--- src/rtl/imem_responder.sv ---
// imem_responder: two-entry instruction word buffer for the fetch unit.
// Fills misses over a single-ported 16-bit ready-handshake bus.
//
// Ports:
//   clk          system clock, rising edge
//   a_rst        asynchronous reset, active low
//   pc_addr      instruction address (bit 0 ignored)
//   pf_addr      prefetch address (bit 0 ignored)
//   fetch_en     fetch unit wants valid words this cycle
//   flush        invalidate both buffer entries
//   fetch_opc    buffered word at pc_addr, RESET_WORD on miss
//   prefetch_opc buffered word at pf_addr, RESET_WORD on miss
//   hold         stall: words not yet valid
//   mem_addr     external bus word address (bit 0 always 0)
//   mem_rd       external read request
//   mem_rdata    external read data, valid with mem_ready
//   mem_ready    external bus completes the current read
module imem_responder #(
    parameter logic [15:0] RESET_WORD = 16'h0000
) (
    input  logic        clk,
    input  logic        a_rst,
    input  logic [15:0] pc_addr,
    input  logic [15:0] pf_addr,
    input  logic        fetch_en,
    input  logic        flush,
    output logic [15:0] fetch_opc,
    output logic [15:0] prefetch_opc,
    output logic        hold,
    output logic [15:0] mem_addr,
    output logic        mem_rd,
    input  logic [15:0] mem_rdata,
    input  logic        mem_ready
);

    localparam logic [1:0] S_IDLE  = 2'd0;
    localparam logic [1:0] S_RD_PC = 2'd1;
    localparam logic [1:0] S_RD_PF = 2'd2;

    logic [1:0]  r_state;
    logic        r_v0;
    logic        r_v1;
    logic [14:0] r_t0;
    logic [14:0] r_t1;
    logic [15:0] r_d0;
    logic [15:0] r_d1;
    logic [14:0] r_lat_pc;
    logic [14:0] r_lat_pf;
    logic        r_pf_hit_lat;
    // A flush hit the bus cycle in flight; its data must be dropped.
    logic        r_drop;

    logic [14:0] w_pc_tag;
    logic [14:0] w_pf_tag;
    logic        w_pc_h0;
    logic        w_pc_h1;
    logic        w_pf_h0;
    logic        w_pf_h1;
    logic        w_pc_hit;
    logic        w_pf_hit;
    logic        w_need;
    logic        w_busy;
    logic        w_fill;
    logic        w_fill_e1;
    logic [14:0] w_fill_tag;
    logic [14:0] w_keep_tag;
    logic        w_unused_lsb;

    assign w_pc_tag     = pc_addr[15:1];
    assign w_pf_tag     = pf_addr[15:1];
    assign w_unused_lsb = pc_addr[0] ^ pf_addr[0];

    assign w_pc_h0  = r_v0 & (r_t0 == w_pc_tag);
    assign w_pc_h1  = r_v1 & (r_t1 == w_pc_tag);
    assign w_pf_h0  = r_v0 & (r_t0 == w_pf_tag);
    assign w_pf_h1  = r_v1 & (r_t1 == w_pf_tag);
    assign w_pc_hit = w_pc_h0 | w_pc_h1;
    assign w_pf_hit = w_pf_h0 | w_pf_h1;
    assign w_need   = ~w_pc_hit | ~w_pf_hit;
    assign w_busy   = (r_state != S_IDLE);

    // E0 wins when both entries hold the same tag.
    assign fetch_opc    = w_pc_h0 ? r_d0 :
                          w_pc_h1 ? r_d1 : RESET_WORD;
    assign prefetch_opc = w_pf_h0 ? r_d0 :
                          w_pf_h1 ? r_d1 : RESET_WORD;

    // A flush in IDLE also stalls: the hits shown this cycle die at the edge.
    assign hold = w_busy | (fetch_en & (flush | w_need));

    always_comb begin
        mem_rd   = 1'b0;
        mem_addr = 16'h0000;
        unique case (r_state)
            S_RD_PC: begin
                mem_rd   = 1'b1;
                mem_addr = {r_lat_pc, 1'b0};
            end
            S_RD_PF: begin
                mem_rd   = 1'b1;
                mem_addr = {r_lat_pf, 1'b0};
            end
            default: begin
                mem_rd   = 1'b0;
                mem_addr = 16'h0000;
            end
        endcase
    end

    // The fill goes to whichever entry does not hold the other latched word,
    // so the pair fetched together never evicts itself.
    assign w_fill_tag = (r_state == S_RD_PC) ? r_lat_pc : r_lat_pf;
    assign w_keep_tag = (r_state == S_RD_PC) ? r_lat_pf : r_lat_pc;
    assign w_fill_e1  = r_v0 & (r_t0 == w_keep_tag);
    assign w_fill     = w_busy & mem_ready & ~flush & ~r_drop;

    always_ff @(posedge clk or negedge a_rst) begin
        if (!a_rst) begin
            r_state      <= S_IDLE;
            r_v0         <= 1'b0;
            r_v1         <= 1'b0;
            r_t0         <= '0;
            r_t1         <= '0;
            r_d0         <= '0;
            r_d1         <= '0;
            r_lat_pc     <= '0;
            r_lat_pf     <= '0;
            r_pf_hit_lat <= 1'b0;
            r_drop       <= 1'b0;
        end else begin
            unique case (r_state)
                S_IDLE: begin
                    if (fetch_en & ~flush & w_need) begin
                        r_lat_pc     <= w_pc_tag;
                        r_lat_pf     <= w_pf_tag;
                        r_pf_hit_lat <= w_pf_hit;
                        r_state      <= w_pc_hit ? S_RD_PF : S_RD_PC;
                    end
                end
                S_RD_PC: begin
                    if (mem_ready) begin
                        r_drop <= 1'b0;
                        if (flush | r_drop)
                            r_state <= S_IDLE;
                        else if ((r_lat_pf != r_lat_pc) & ~r_pf_hit_lat)
                            r_state <= S_RD_PF;
                        else
                            r_state <= S_IDLE;
                    end else if (flush) begin
                        r_drop <= 1'b1;
                    end
                end
                S_RD_PF: begin
                    if (mem_ready) begin
                        r_drop  <= 1'b0;
                        r_state <= S_IDLE;
                    end else if (flush) begin
                        r_drop <= 1'b1;
                    end
                end
                default: begin
                    r_state <= S_IDLE;
                end
            endcase

            if (flush) begin
                r_v0 <= 1'b0;
                r_v1 <= 1'b0;
            end else if (w_fill) begin
                if (w_fill_e1) begin
                    r_v1 <= 1'b1;
                    r_t1 <= w_fill_tag;
                    r_d1 <= mem_rdata;
                end else begin
                    r_v0 <= 1'b1;
                    r_t0 <= w_fill_tag;
                    r_d0 <= mem_rdata;
                end
            end
        end
    end

endmodule

--- config.mk ---
export PLATFORM = asap7
export DESIGN_NAME = imem_responder
export DESIGN_NICKNAME = d
export VERILOG_FILES = /design/src/rtl/imem_responder.sv
export SDC_FILE = /design/constraint.sdc
export NUM_CORES = 1
export LEC_CHECK = 0
export ABC_AREA = 1
export ABC_CLOCK_PERIOD_IN_PS = 270
export BUFFER_PORTS_ARGS = -buffer_cell BUFx2_ASAP7_75t_R
export CORE_ASPECT_RATIO = 0.7
export CORE_MARGIN = 1.5
export CORE_UTILIZATION = 50
export CORNER = BC
export CTS_BUF_LIST = BUFx4_ASAP7_75t_R BUFx8_ASAP7_75t_R
export DETAILED_ROUTE_END_ITERATION = 7
export PLACE_DENSITY_LB_ADDON = 0.25
export SYNTH_ARGS = -nofsm -noshare
export SYNTH_HDL_FRONTEND = slang
export SYNTH_SLANG_ARGS = --single-unit
--- constraint.sdc ---
# times in ps, capacitances in fF
create_clock -name clk -period 270 [get_ports clk]
set_input_delay 0 -clock clk [delete_from_list [all_inputs] [get_ports clk]]
set_output_delay 0 -clock clk [all_outputs]
set_load 0.5 [all_outputs]
==> flow_summary.json, run 1 <==
{
  "synth_area_per_cell_sq_um": 0.120,
  "timing.reg2reg.setup_slack_ps": -0.9,
  "synthesis.instances": 1225,
  "clkTransAtPathRegs_ps": 29,
  "detailroute.wirelength.m3_mm": 1.86,
  "global_route.overflow_total": 0,
  "timing.critical_path.fanout_max": 8,
  "synth_top_cells_by_count": "NAND2x1_ASAP7_75t_R (314), NOR2x1_ASAP7_75t_R (183), INVx1_ASAP7_75t_R (136)",
  "synthesis.yosys.warnings": 1,
  "setup_repair_after_global_routing_missed_its_margin": "true",
  "placed_area_sq_um": 159,
  "worst_slew_pin_slew_ps": 116,
  "share_comb_of_total_power_pct": 68.1,
  "period_minus_slack_ps": 272,
  "layout.filler_cells": 1615,
  "area.growth.synth_to_final_pct": 24.6,
  "finClkSkew_ps": 6.66,
  "number_of_distinct_library_cells_after_synthesis": 33,
  "dieWidth_um": 23.5,
  "final_net_count": 1682,
  "vias_per_cell": 7.04,
  "pre_cts_slack_ps": -3.91,
  "route.layer.m2.wl_mm": 1.51,
  "placedCellCount": 1488,
  "synthArstFlopShare_pct": 100,
  "timing.reg2reg.worst_path_depth": 14,
  "powerDensity_nw_per_um2": 19900,
  "hold_viol_final": 0,
  "report.final.slew_viol_count": 0,
  "route.vias.total": 12200,
  "synthDominantAreaCellType": "DFFASRHQNx1_ASAP7_75t_R",
  "rr_startpoint": "r_state[1]$_DFFE_PN0P_",
  "p_leak_nw": 113,
  "root_buffer_cell": "BUFx4_ASAP7_75t_R",
  "failed_checks": "setup timing",
  "worst_setup_path_end_kind": "primary output",
  "final-setup-viol-count": 3,
  "die_h_um": 17.4,
  "syn_area_sq_um": 147,
  "timing.critical_path.arrival_ps": 272,
  "period_share_pct": 101,
  "floorplan.rows": 52,
  "grt_util_all_layers_pct": 11.8,
  "antenna_violating_nets_post_route": 0,
  "worstSetupStartpointType": "flip-flop",
  "final_area_sq_um": 184,
  "hpwlAfterDp_mm": 2.93,
  "cp_data_required_time_ps": 270,
  "cts_htree_levels": 3,
  "dieArea_sq_um": 408,
  "max_freq_ghz": 3.68,
  "cts_buffers": 9,
  "yosys_most_used_dff": "DFFASRHQNx1_ASAP7_75t_R",
  "power_switching_w": 0.00186,
  "hold_ws_ps": 1.97,
  "setup.worst_path.class": "reg -> out",
  "beginning_of_the_worst_hold_path": "flush",
  "detail_route.first_pass.iterations": 4,
  "power_switching_share_pct": 51.0,
  "portBuffers": 99,
  "post-route-worst-setup-slack_ps": -1.73,
  "grt_start_max_net_pins": 35,
  "cts_tree": "done",
  "slew_headroom_pct": 63.8,
  "synth_seq_cells": 98,
  "yosys-top-cells-area": "DFFASRHQNx1_ASAP7_75t_R (25%), NAND2x1_ASAP7_75t_R (19%), NOR2x1_ASAP7_75t_R (11%)",
  "seq_pwr_share_pct": 23.1,
  "final_core_util_pct": 63.9,
  "placeable_core_area_sq_um": 287,
  "dominant_cell_by_count_in_the_synthesized_netlist": "NAND2x1_ASAP7_75t_R",
  "final-seq-area_sq_um": 37.1,
  "routed_wirelength_mm": 4.07,
  "number_of_design_rule_violations_left_after_detail_routing": 0,
  "ys_seq_area_share_pct": 25.2,
  "final-instance-count-excl-fill": 1737,
  "power.internal_w": 0.00179,
  "min_to": "r_v1$_DFFE_PN0P_",
  "share_of_cells_above_drive_strength_1_pct": 30.7,
  "clock_latency_at_the_later_pin_of_the_worst_skew_pair_ps": 55,
  "status": "finished with violations",
  "antenna_cells_inserted": 0,
  "initial_cell_density_of_the_core_pct": 51.3,
  "multiInputGateArea_sq_um": 95.3,
  "clock_sinks": 98,
  "gp_routability_congestion": 0.602,
  "topRoutingLayerUsed": "M5",
  "p_clk_share_pct": 8.7,
  "floorplan.io_pins": 103,
  "netlist.area_leader.share_pct": 25.2,
  "detailed_route_wire_length_per_cell_um": 2.34,
  "drv.max_cap_violation_count": 0,
  "m4WireLength_um": 629,
  "hold_class": "in -> reg",
  "grt_first_pass_wirelength_mm": 6.01,
  "hold_path_depth": 5,
  "number_of_global_route_vias_before_repair": 10600,
  "first_iter_violations": 220,
  "max-clock-path-buffers": 2,
  "vdd_ir_drop_max_v": 0.00749,
  "destination_of_the_worst_register_to_register_timing_path": "r_t1[5]$_DFFE_PN0P_"
}
==> logic make-up (layout without fill, tap and decap cells) <==
| group | Yosys count | after routing | share of synthesized area (%) |
|---|---|---|---|
| buffers and inverters | 245 | 556 | 10.9 |
| other | 2 | 99 | 0.0594 |
| XOR/XNOR | 36 | 36 | 3.92 |
| flip-flops | 98 | 98 | 25.2 |
| AND/OR/NAND/NOR | 611 | 611 | 41.0 |
| AO/OA/AOI/OAI | 233 | 233 | 18.9 |
==> state kept, by name (all words and copies together) (netlist names) <==
register and cells:
r_t1 15, r_d0 16, r_drop 1, r_t0 15, r_v0 1, r_d1 16
r_v1 1, r_pf_hit_lat 1, r_state 2, r_lat_pc 15, r_lat_pf 15
==> worst max-delay path by stage <==
stage	from	endpoint	slack (ps)
global placement	r_state[1]$_DFFE_PN0P_	r_t1[6]$_DFFE_PN0P_	0.6
detailed placement	r_state[1]$_DFFE_PN0P_	r_t1[8]$_DFFE_PN0P_	-4
finish	r_t0[6]$_DFFE_PN0P_	fetch_opc[2]	-2
global route	r_state[0]$_DFFE_PN0P_	r_t1[5]$_DFFE_PN0P_	-10
CTS	r_state[0]$_DFFE_PN0P_	r_t0[2]$_DFFE_PN0P_	-0.2
floorplan	r_state[0]$_DFFE_PN0P_	r_t0[0]$_DFFE_PN0P_	15
==> worst max-delay path, stage by stage (launching register included) <==
cell and delay (ps):
DFFASRHQNx1_ASAP7_75t_R 60, XOR2x2_ASAP7_75t_R 28, NAND2x1_ASAP7_75t_R 11, INVx1_ASAP7_75t_R 8, NAND2x1_ASAP7_75t_R 10, NOR2x1_ASAP7_75t_R 13, NAND2x2_ASAP7_75t_R 14, NAND2x1_ASAP7_75t_R 15
BUFx6f_ASAP7_75t_R 20, OAI22x1_ASAP7_75t_R 13, BUFx3_ASAP7_75t_R 16
==> area by class of cell <==
class	count	area share (%)
clock buffer	9	0.500
multi-input combinational	880	51.9
clock inverter	6	0.564
inverter	139	3.41
tap	104	1.65
timing repair buffer	402	19.4
sequential	98	20.2
tie	99	2.36
==> cells in the final DEF (no fill, tap or decap), drive strengths merged, types with 2 or more instances in the layout <==
cell and instances:
NAND3 81, AOI21 44, AOI211 2, NOR3 3, OR2 2, AND2 7, DFFASRHQN 98, TIEHI 98
AO21 31, CKINVDC 2, AND3 3, XOR2 23, OAI22 47, OR4 3, INV 143, XNOR2 13
OAI21 105, AOI22 3, NAND2 325, BUF 411, NOR2 186
==> power groups by stage <==
| stage | sequential (W) | combinational [W] | clock, W |
|---|---|---|---|
| floorplan | 0.000811 | 0.00191 | 0 |
| global placement | 0.000928 | 0.00206 | 0 |
| detailed placement | 0.000930 | 0.00207 | 0 |
| CTS | 0.000844 | 0.00235 | 0.000322 |
| global route | 0.000852 | 0.00257 | 0.000338 |
| finish | 0.000843 | 0.00249 | 0.000318 |
==> per-layer routing <==
layer | vias to the layer above | GRT usage, %
M2 | 6676 | 30.3
M5 | 0 | 1.79
M4 | 93 | 3.85
M6 | 0 | 0
M3 | 941 | 21.7
M1 | 4519 | -
M7 | - | 0
==> what timing repair did <==
item | CTS | global route
endpoints found under the hold margin | 140 | 1
hold buffers | 152 | 1
setup endpoints to repair | 93 | 97
resized for setup | 20 | 69
setup buffers | 51 | 20
pin swaps | 3 | 43
gates cloned | 3 | 7
==> per-stage QoR <==
stage	power, W	setup TNS, ps
after global placement	0.00299	0
after detailed placement	0.00300	-30.2
after global routing	0.00376	-391
final	0.00365	-2.62
after CTS	0.00352	-0.356
after floorplan	0.00272	0
(Power assumes the default switching activity.)
==> run 2: changes to the inputs <==
ABC_CLOCK_PERIOD_IN_PS = 240   (was 270)
GPL_ROUTABILITY_DRIVEN = 0   (was not set)
SETUP_SLACK_MARGIN = 40.0   (was not set)
clock period = 240 ps   (was 270 ps; I/O delays follow)
==> run 2 against run 1 <==
Effect of this change:
- the flow finishes with violations (hold timing, setup timing)
- sequential share of layout area is 2.1 points lower
- setup slack worse by 38 ps
- combinational power is 29% higher
- clock-buffer cell count stayed put
- utilization is 7.3 points higher
- critical path depth stayed put
- routed wire length is 11% higher
- non-clock buffer count is 60 higher
- hold slack worse by 2.5 ps
- flip-flop and latch count stayed put
- first-iteration DRC count is 8.6% lower
- critical path type unchanged
==> flow_summary.json, run 2 (synthesis gave the netlist of run 1 again) <==
{
  "grt_start_max_net_pins": 41,
  "number_of_global_route_vias_before_repair": 11400,
  "hold_viol_final": 5,
  "clkTransAtPathRegs_ps": 26,
  "detail_route.first_pass.iterations": 4,
  "cts_tree": "done",
  "grt_util_all_layers_pct": 13.0,
  "critical_path.n_buffers_inverters": 3,
  "hold_ws_ps": -0.510,
  "report.final.slew_viol_count": 0,
  "worst_setup_path_end_kind": "primary output",
  "vdd_ir_drop_max_v": 0.00758,
  "floorplan.io_pins": 103,
  "critical-path-top-delay-family": "simple AND/OR/NAND/NOR gates",
  "hpwlAfterDp_mm": 3.05,
  "timing.critical_path.arrival_ps": 280,
  "antenna_violating_nets_post_route": 0,
  "final_net_count": 1742,
  "die_h_um": 17.4,
  "slew_headroom_pct": 55.4,
  "initial_cell_density_of_the_core_pct": 51.3,
  "critical_path.cell_chain": "XNOR2x2 > NOR2x1 > NAND2x1 > NOR2x1 > NAND2x2 > BUFx12f > NAND2x2 > BUFx6f > OAI22x1 > BUFx3",
  "worst-path-stages": 10,
  "period_minus_slack_ps": 280,
  "timing.reg2reg.worst_path_depth": 14,
  "cp_data_required_time_ps": 240,
  "design_power_total_w": 0.00454,
  "mostFrequentLayoutCell": "NAND2x1_ASAP7_75t_R",
  "root_buffer_cell": "BUFx4_ASAP7_75t_R",
  "share_of_cells_above_drive_strength_1_pct": 40.0,
  "placeable_core_area_sq_um": 287,
  "m4WireLength_um": 765,
  "detailroute.wirelength.m3_mm": 2.13,
  "worstSetupStartpointType": "flip-flop",
  "clock_sinks": 98,
  "route.vias.total": 12800,
  "failed_checks": "hold timing, setup timing",
  "area.growth.synth_to_final_pct": 38.9,
  "cts_htree_levels": 3,
  "period_share_pct": 117,
  "critPathMaxStageDelay_ps": 65,
  "timing.setup.tns_ps": -3603,
  "final-setup-viol-count": 135,
  "finClkSkew_ps": 4.93,
  "max_freq_ghz": 3.57,
  "hold_class": "in -> async",
  "setup_repair_after_global_routing_missed_its_margin": "true",
  "drv.max_cap_violation_count": 0,
  "portBuffers": 99,
  "setup.worst_path.class": "reg -> out",
  "routed_wirelength_mm": 4.53,
  "floorplan.rows": 52,
  "detailed_route_wire_length_per_cell_um": 2.52,
  "global_route.overflow_total": 0,
  "number_of_design_rule_violations_left_after_detail_routing": 0,
  "clock_latency_at_the_later_pin_of_the_worst_skew_pair_ps": 54,
  "route.layer.m2.wl_mm": 1.53,
  "powerDensity_nw_per_um2": 22200,
  "status": "finished with violations",
  "p_leak_nw": 137,
  "antenna_cells_inserted": 0,
  "biggestRegsByFlops": "r_d0 (16), r_d1 (16)",
  "timing.critical_path.fanout_max": 7,
  "post-route-worst-setup-slack_ps": -39.9,
  "grt_first_pass_wirelength_mm": 6.60,
  "dieWidth_um": 23.5,
  "cts_buffers": 9,
  "dieArea_sq_um": 408,
  "max-clock-path-buffers": 2,
  "mostFrequentLayoutCells": "NAND2x1_ASAP7_75t_R (250), BUFx2_ASAP7_75t_R (211), NOR2x1_ASAP7_75t_R (161)",
  "first_iter_violations": 201,
  "worst_slew_pin_slew_ps": 143,
  "cpMaxStageDelayCell": "DFFASRHQNx1_ASAP7_75t_R",
  "vias_per_cell": 7.12
}
-- run 2: worst reg2reg max path, stage delays in order, from the launching register on --
cell	delay (ps)
DFFASRHQNx1_ASAP7_75t_R	45
BUFx6f_ASAP7_75t_R	19
INVx8_ASAP7_75t_R	8
NAND2x2_ASAP7_75t_R	15
BUFx12f_ASAP7_75t_R	19
NAND2x2_ASAP7_75t_R	18
AOI21x1_ASAP7_75t_R	12
NOR2x1_ASAP7_75t_R	10
NAND2x1_ASAP7_75t_R	8
NOR2x1_ASAP7_75t_R	12
NAND2x1_ASAP7_75t_R	14
OAI21x1_ASAP7_75t_R	31
BUFx6f_ASAP7_75t_R	26
NAND2x1_ASAP7_75t_R	16
NAND2x1_ASAP7_75t_R	11
-- run 2: final cells by class --
type / count / area, sq um
tie: 99 / 4.33
sequential: 98 / 37.1
multi-input combinational: 880 / 105
inverter: 139 / 6.33
tap: 104 / 3.03
fill: 1315 / 82.7
clock inverter: 7 / 1.12
clock buffer: 9 / 0.919
timing repair buffer: 462 / 46.3
-- run 2: repair_timing --
item,in CTS,in global routing
hold buffers,149,1
setup endpoints to repair,146,146
cloned,17,1
pin swaps,104,82
setup buffers,38,22
endpoints found under the hold margin,95,1
gates resized for setup,233,64
-- run 2: path summary, 6_finish.rpt --
kind | start | end | slack [ps]
worst max-delay path | r_t0[13]$_DFFE_PN0P_ | prefetch_opc[11] | -40
min in group clk | pf_addr[15] | r_lat_pf[14]$_DFFE_PN0P_ | 3
worst min-delay path | a_rst | r_d1[8]$_DFFE_PN0P_ | -0.5
worst min register to register | r_v1$_DFFE_PN0P_ | r_v1$_DFFE_PN0P_ | 41
max in group asynchronous | a_rst | r_d0[13]$_DFFE_PN0P_ | 196
worst max register to register | r_state[0]$_DFFE_PN0P_ | r_d0[6]$_DFFE_PN0P_ | -36
-- run 2: per-stage QoR --
stage / std cells / hold slack (ps) / setup slack, ps / instance area [sq um] / utilization [%]
after floorplan: 1322 / -16.9 / -11.3 / 153 / -
after global placement: 1554 / 15.4 / -16.7 / 167 / 58.2
after detailed placement: 1554 / 15.7 / -19.2 / 167 / 58.2
after CTS: 1774 / 0.333 / -30.7 / 198 / 68.9
after global routing: 1798 / -0.334 / -45.6 / 205 / 71.2
final: 1798 / -0.510 / -39.9 / 205 / 71.2
-- run 2: routing by layer --
layer | vias up | part of all wire [%] | GRT usage [%]
M1 | 4600 | - | -
M2 | 7020 | 34 | 32.3
M3 | 1056 | 47 | 24.2
M4 | 121 | 17 | 5.06
M5 | 0 | 2.4 | 2.33
M6 | 0 | 0 | 0
M7 | - | 0 | 0
-- run 2: power breakdown --
group | internal [W] | leakage [nW] | switching, W
clock network | 0.000115 | 1.25 | 0.000255
logic | 0.00137 | 125 | 0.00185
registers | 0.000727 | 10.6 | 0.000221
total | 0.00222 | 137 | 0.00232
==> run 3: changes to the inputs <==
CORE_MARGIN = not set   (was 1.5)
HOLD_SLACK_MARGIN = 3.0   (was not set)
RECOVER_POWER = 50   (was not set)
==> run 3 against run 2 <==
Effect of this change:
- the run ends with setup timing unresolved
- register-to-register slack hardly changed
- critical path depth increased by 5
- combinational power hardly changed
- setup slack better by 2.6 ps
- clock power up 4%
- final cell count is 1.4% higher
- first-iteration DRC count shrank 14%
- non-clock buffer count is 25 higher
- hold slack improved by 6.4 ps
- clock-buffer cell count unchanged
- global-route usage is 1.3 points higher
- critical endpoint is now r_d1[0]$_DFFE_PN0P_
- largest cell class unchanged
- largest power group unchanged
==> flow_summary.json, run 3 (synthesis gave the netlist of run 1 again) <==
{
  "p_leak_nw": 138,
  "setup_repair_after_global_routing_missed_its_margin": "true",
  "layout.filler_cells": 1367,
  "failed_checks": "setup timing",
  "clkTransAtPathRegs_ps": 25,
  "clock_latency_at_the_later_pin_of_the_worst_skew_pair_ps": 55,
  "period_minus_slack_ps": 277,
  "global_route.overflow_total": 0,
  "dieWidth_um": 22.5,
  "hpwlAfterDp_mm": 2.98,
  "pre_cts_slack_ps": -15.9,
  "max-clock-path-buffers": 2,
  "cts_tree": "done",
  "p_clk_share_pct": 8.5,
  "critical_path.n_buffers_inverters": 5,
  "dieArea_sq_um": 368,
  "grt_first_pass_wirelength_mm": 6.50,
  "cts_buffers": 9,
  "power.internal_w": 0.00223,
  "rr_startpoint": "r_state[0]$_DFFE_PN0P_",
  "die_h_um": 16.4,
  "hold_class": "in -> async",
  "post-route-worst-setup-slack_ps": -37.3,
  "drv.max_cap_violation_count": 0,
  "timing.critical_path.arrival_ps": 316,
  "m4WireLength_um": 714,
  "power_switching_w": 0.00231,
  "timing.critical_path.fanout_max": 8,
  "critical-path-top-delay-family": "simple AND/OR/NAND/NOR gates",
  "critical_path.cell_chain": "BUFx6f > INVx8 > NAND2x2 > BUFx6f > NAND2x2 > NAND2x1 > OAI21x1 > NOR2x1 > NAND2x1 > NOR2x1 > BUFx3 > NAND2x2 > BUFx6f > OAI21x1 > NAND2x1",
  "placeable_core_area_sq_um": 287,
  "powerDensity_nw_per_um2": 22200,
  "floorplan.io_pins": 103,
  "antenna_cells_inserted": 0,
  "area.growth.synth_to_final_pct": 38.9,
  "final-setup-viol-count": 136,
  "slew_headroom_pct": 36.6,
  "finClkSkew_ps": 5.64,
  "worst_setup_path_end_kind": "flip-flop",
  "max_freq_ghz": 3.61,
  "status": "finished with violations",
  "mostFrequentLayoutCells": "NAND2x1_ASAP7_75t_R (240), BUFx2_ASAP7_75t_R (226), NOR2x1_ASAP7_75t_R (162)",
  "number_of_global_route_vias_before_repair": 11500,
  "detailed_route_wire_length_per_cell_um": 2.38,
  "detail_route.first_pass.iterations": 4,
  "number_of_design_rule_violations_left_after_detail_routing": 0,
  "clock_sinks": 98,
  "final-seq-area_sq_um": 37.1,
  "timing.reg2reg.worst_path_depth": 15,
  "cp_data_required_time_ps": 279,
  "cpMaxStageDelayCell": "DFFASRHQNx1_ASAP7_75t_R",
  "vdd_ir_drop_max_v": 0.00753,
  "share_comb_of_total_power_pct": 70.6,
  "worst_slew_pin_slew_ps": 203,
  "share_of_cells_above_drive_strength_1_pct": 40.3,
  "biggestRegsByFlops": "r_d0 (16), r_d1 (16)",
  "multiInputGateArea_sq_um": 104,
  "mostFrequentLayoutCell": "NAND2x1_ASAP7_75t_R",
  "final_net_count": 1767,
  "worstSetupStartpointType": "flip-flop",
  "power_switching_share_pct": 50.8,
  "floorplan.rows": 52,
  "destination_of_the_worst_register_to_register_timing_path": "r_d1[0]$_DFFE_PN0P_",
  "report.final.slew_viol_count": 0,
  "final_core_util_pct": 71.2,
  "route.vias.total": 12700,
  "antenna_violating_nets_post_route": 0,
  "detailroute.wirelength.m3_mm": 2.01,
  "initial_cell_density_of_the_core_pct": 51.3,
  "vias_per_cell": 6.96,
  "setup.worst_path.class": "reg -> reg",
  "portBuffers": 99,
  "critPathMaxStageDelay_ps": 46,
  "seq_pwr_share_pct": 20.9,
  "root_buffer_cell": "BUFx4_ASAP7_75t_R",
  "timing.reg2reg.setup_slack_ps": -37,
  "grt_util_all_layers_pct": 14.4,
  "first_iter_violations": 173,
  "grt_start_max_net_pins": 48,
  "routed_wirelength_mm": 4.34,
  "cts_htree_levels": 3,
  "route.layer.m2.wl_mm": 1.52,
  "period_share_pct": 116,
  "hold_viol_final": 0
}
==> run 3: how the worst max path moves through the flow <==
stage | cells after the start | slack, ps | start | endpoint
floorplan | 14 | -11 | r_state[0]$_DFFE_PN0P_ | r_d0[11]$_DFFE_PN0P_
global placement | 14 | -13 | r_state[0]$_DFFE_PN0P_ | r_d0[12]$_DFFE_PN0P_
detailed placement | 14 | -16 | r_state[0]$_DFFE_PN0P_ | r_d0[8]$_DFFE_PN0P_
CTS | 12 | -36 | r_t1[8]$_DFFE_PN0P_ | fetch_opc[3]
global route | 15 | -47 | r_state[0]$_DFFE_PN0P_ | r_d1[0]$_DFFE_PN0P_
finish | 15 | -37 | r_state[0]$_DFFE_PN0P_ | r_d1[0]$_DFFE_PN0P_
==> run 3: layout make-up <==
cell class / instances / area share, %
tap: 104 / 1.48
inverter: 139 / 3.08
clock buffer: 9 / 0.449
tie: 99 / 2.12
timing repair buffer: 487 / 23.3
multi-input combinational: 880 / 50.7
sequential: 98 / 18.2
clock inverter: 7 / 0.798
==> run 3: power by group through the flow <==
stage / sequential [W] / combinational (W) / clock [W]
6_report: 0.000950 / 0.00321 / 0.000387
5_1_grt: 0.000958 / 0.00331 / 0.000407
4_1_cts: 0.000942 / 0.00305 / 0.000388
3_5_place_dp: 0.000959 / 0.00265 / 0
3_3_place_gp: 0.000958 / 0.00263 / 0
2_1_floorplan: 0.000914 / 0.00218 / 0
==> run 3: what timing repair did <==
item,4_1_cts,5_1_grt
hold buffers,170,2
pin swaps,155,75
setup buffers,45,18
setup endpoints to repair,145,146
resized for setup,226,55
endpoints found under the hold margin,165,2
gates cloned,16,0
==> run 3: metal layers <==
metal,global-route usage [%],part of all wire (%),vias up
M1,-,-,4663
M2,35.6,35,6903
M3,26.9,46,1015
M4,5.24,16,114
M5,2.68,2.3,0
M6,0,0,0
M7,0,0,-
==> run 3: worst reg2reg max path, stage delays in order (launching register included) <==
cell	delay, ps
DFFASRHQNx1_ASAP7_75t_R	46
BUFx6f_ASAP7_75t_R	19
INVx8_ASAP7_75t_R	8
NAND2x2_ASAP7_75t_R	14
BUFx6f_ASAP7_75t_R	21
NAND2x2_ASAP7_75t_R	18
NAND2x1_ASAP7_75t_R	9
OAI21x1_ASAP7_75t_R	13
NOR2x1_ASAP7_75t_R	11
NAND2x1_ASAP7_75t_R	10
NOR2x1_ASAP7_75t_R	14
BUFx3_ASAP7_75t_R	17
NAND2x2_ASAP7_75t_R	21
BUFx6f_ASAP7_75t_R	24
OAI21x1_ASAP7_75t_R	11
NAND2x1_ASAP7_75t_R	9
==> run 3: per-stage QoR <==
step	cell area, sq um	hold WS, ps	power, W	TNS (ps)	std cells
6_report	205	5.89	0.00454	-4226	1823
5_1_grt	205	4.26	0.00468	-5291	1823
4_1_cts	200	3.19	0.00438	-3408	1803
3_5_place_dp	167	9.03	0.00361	-833	1556
3_3_place_gp	167	8.52	0.00359	-651	1556
2_1_floorplan	153	-16.9	0.00309	-324	1322
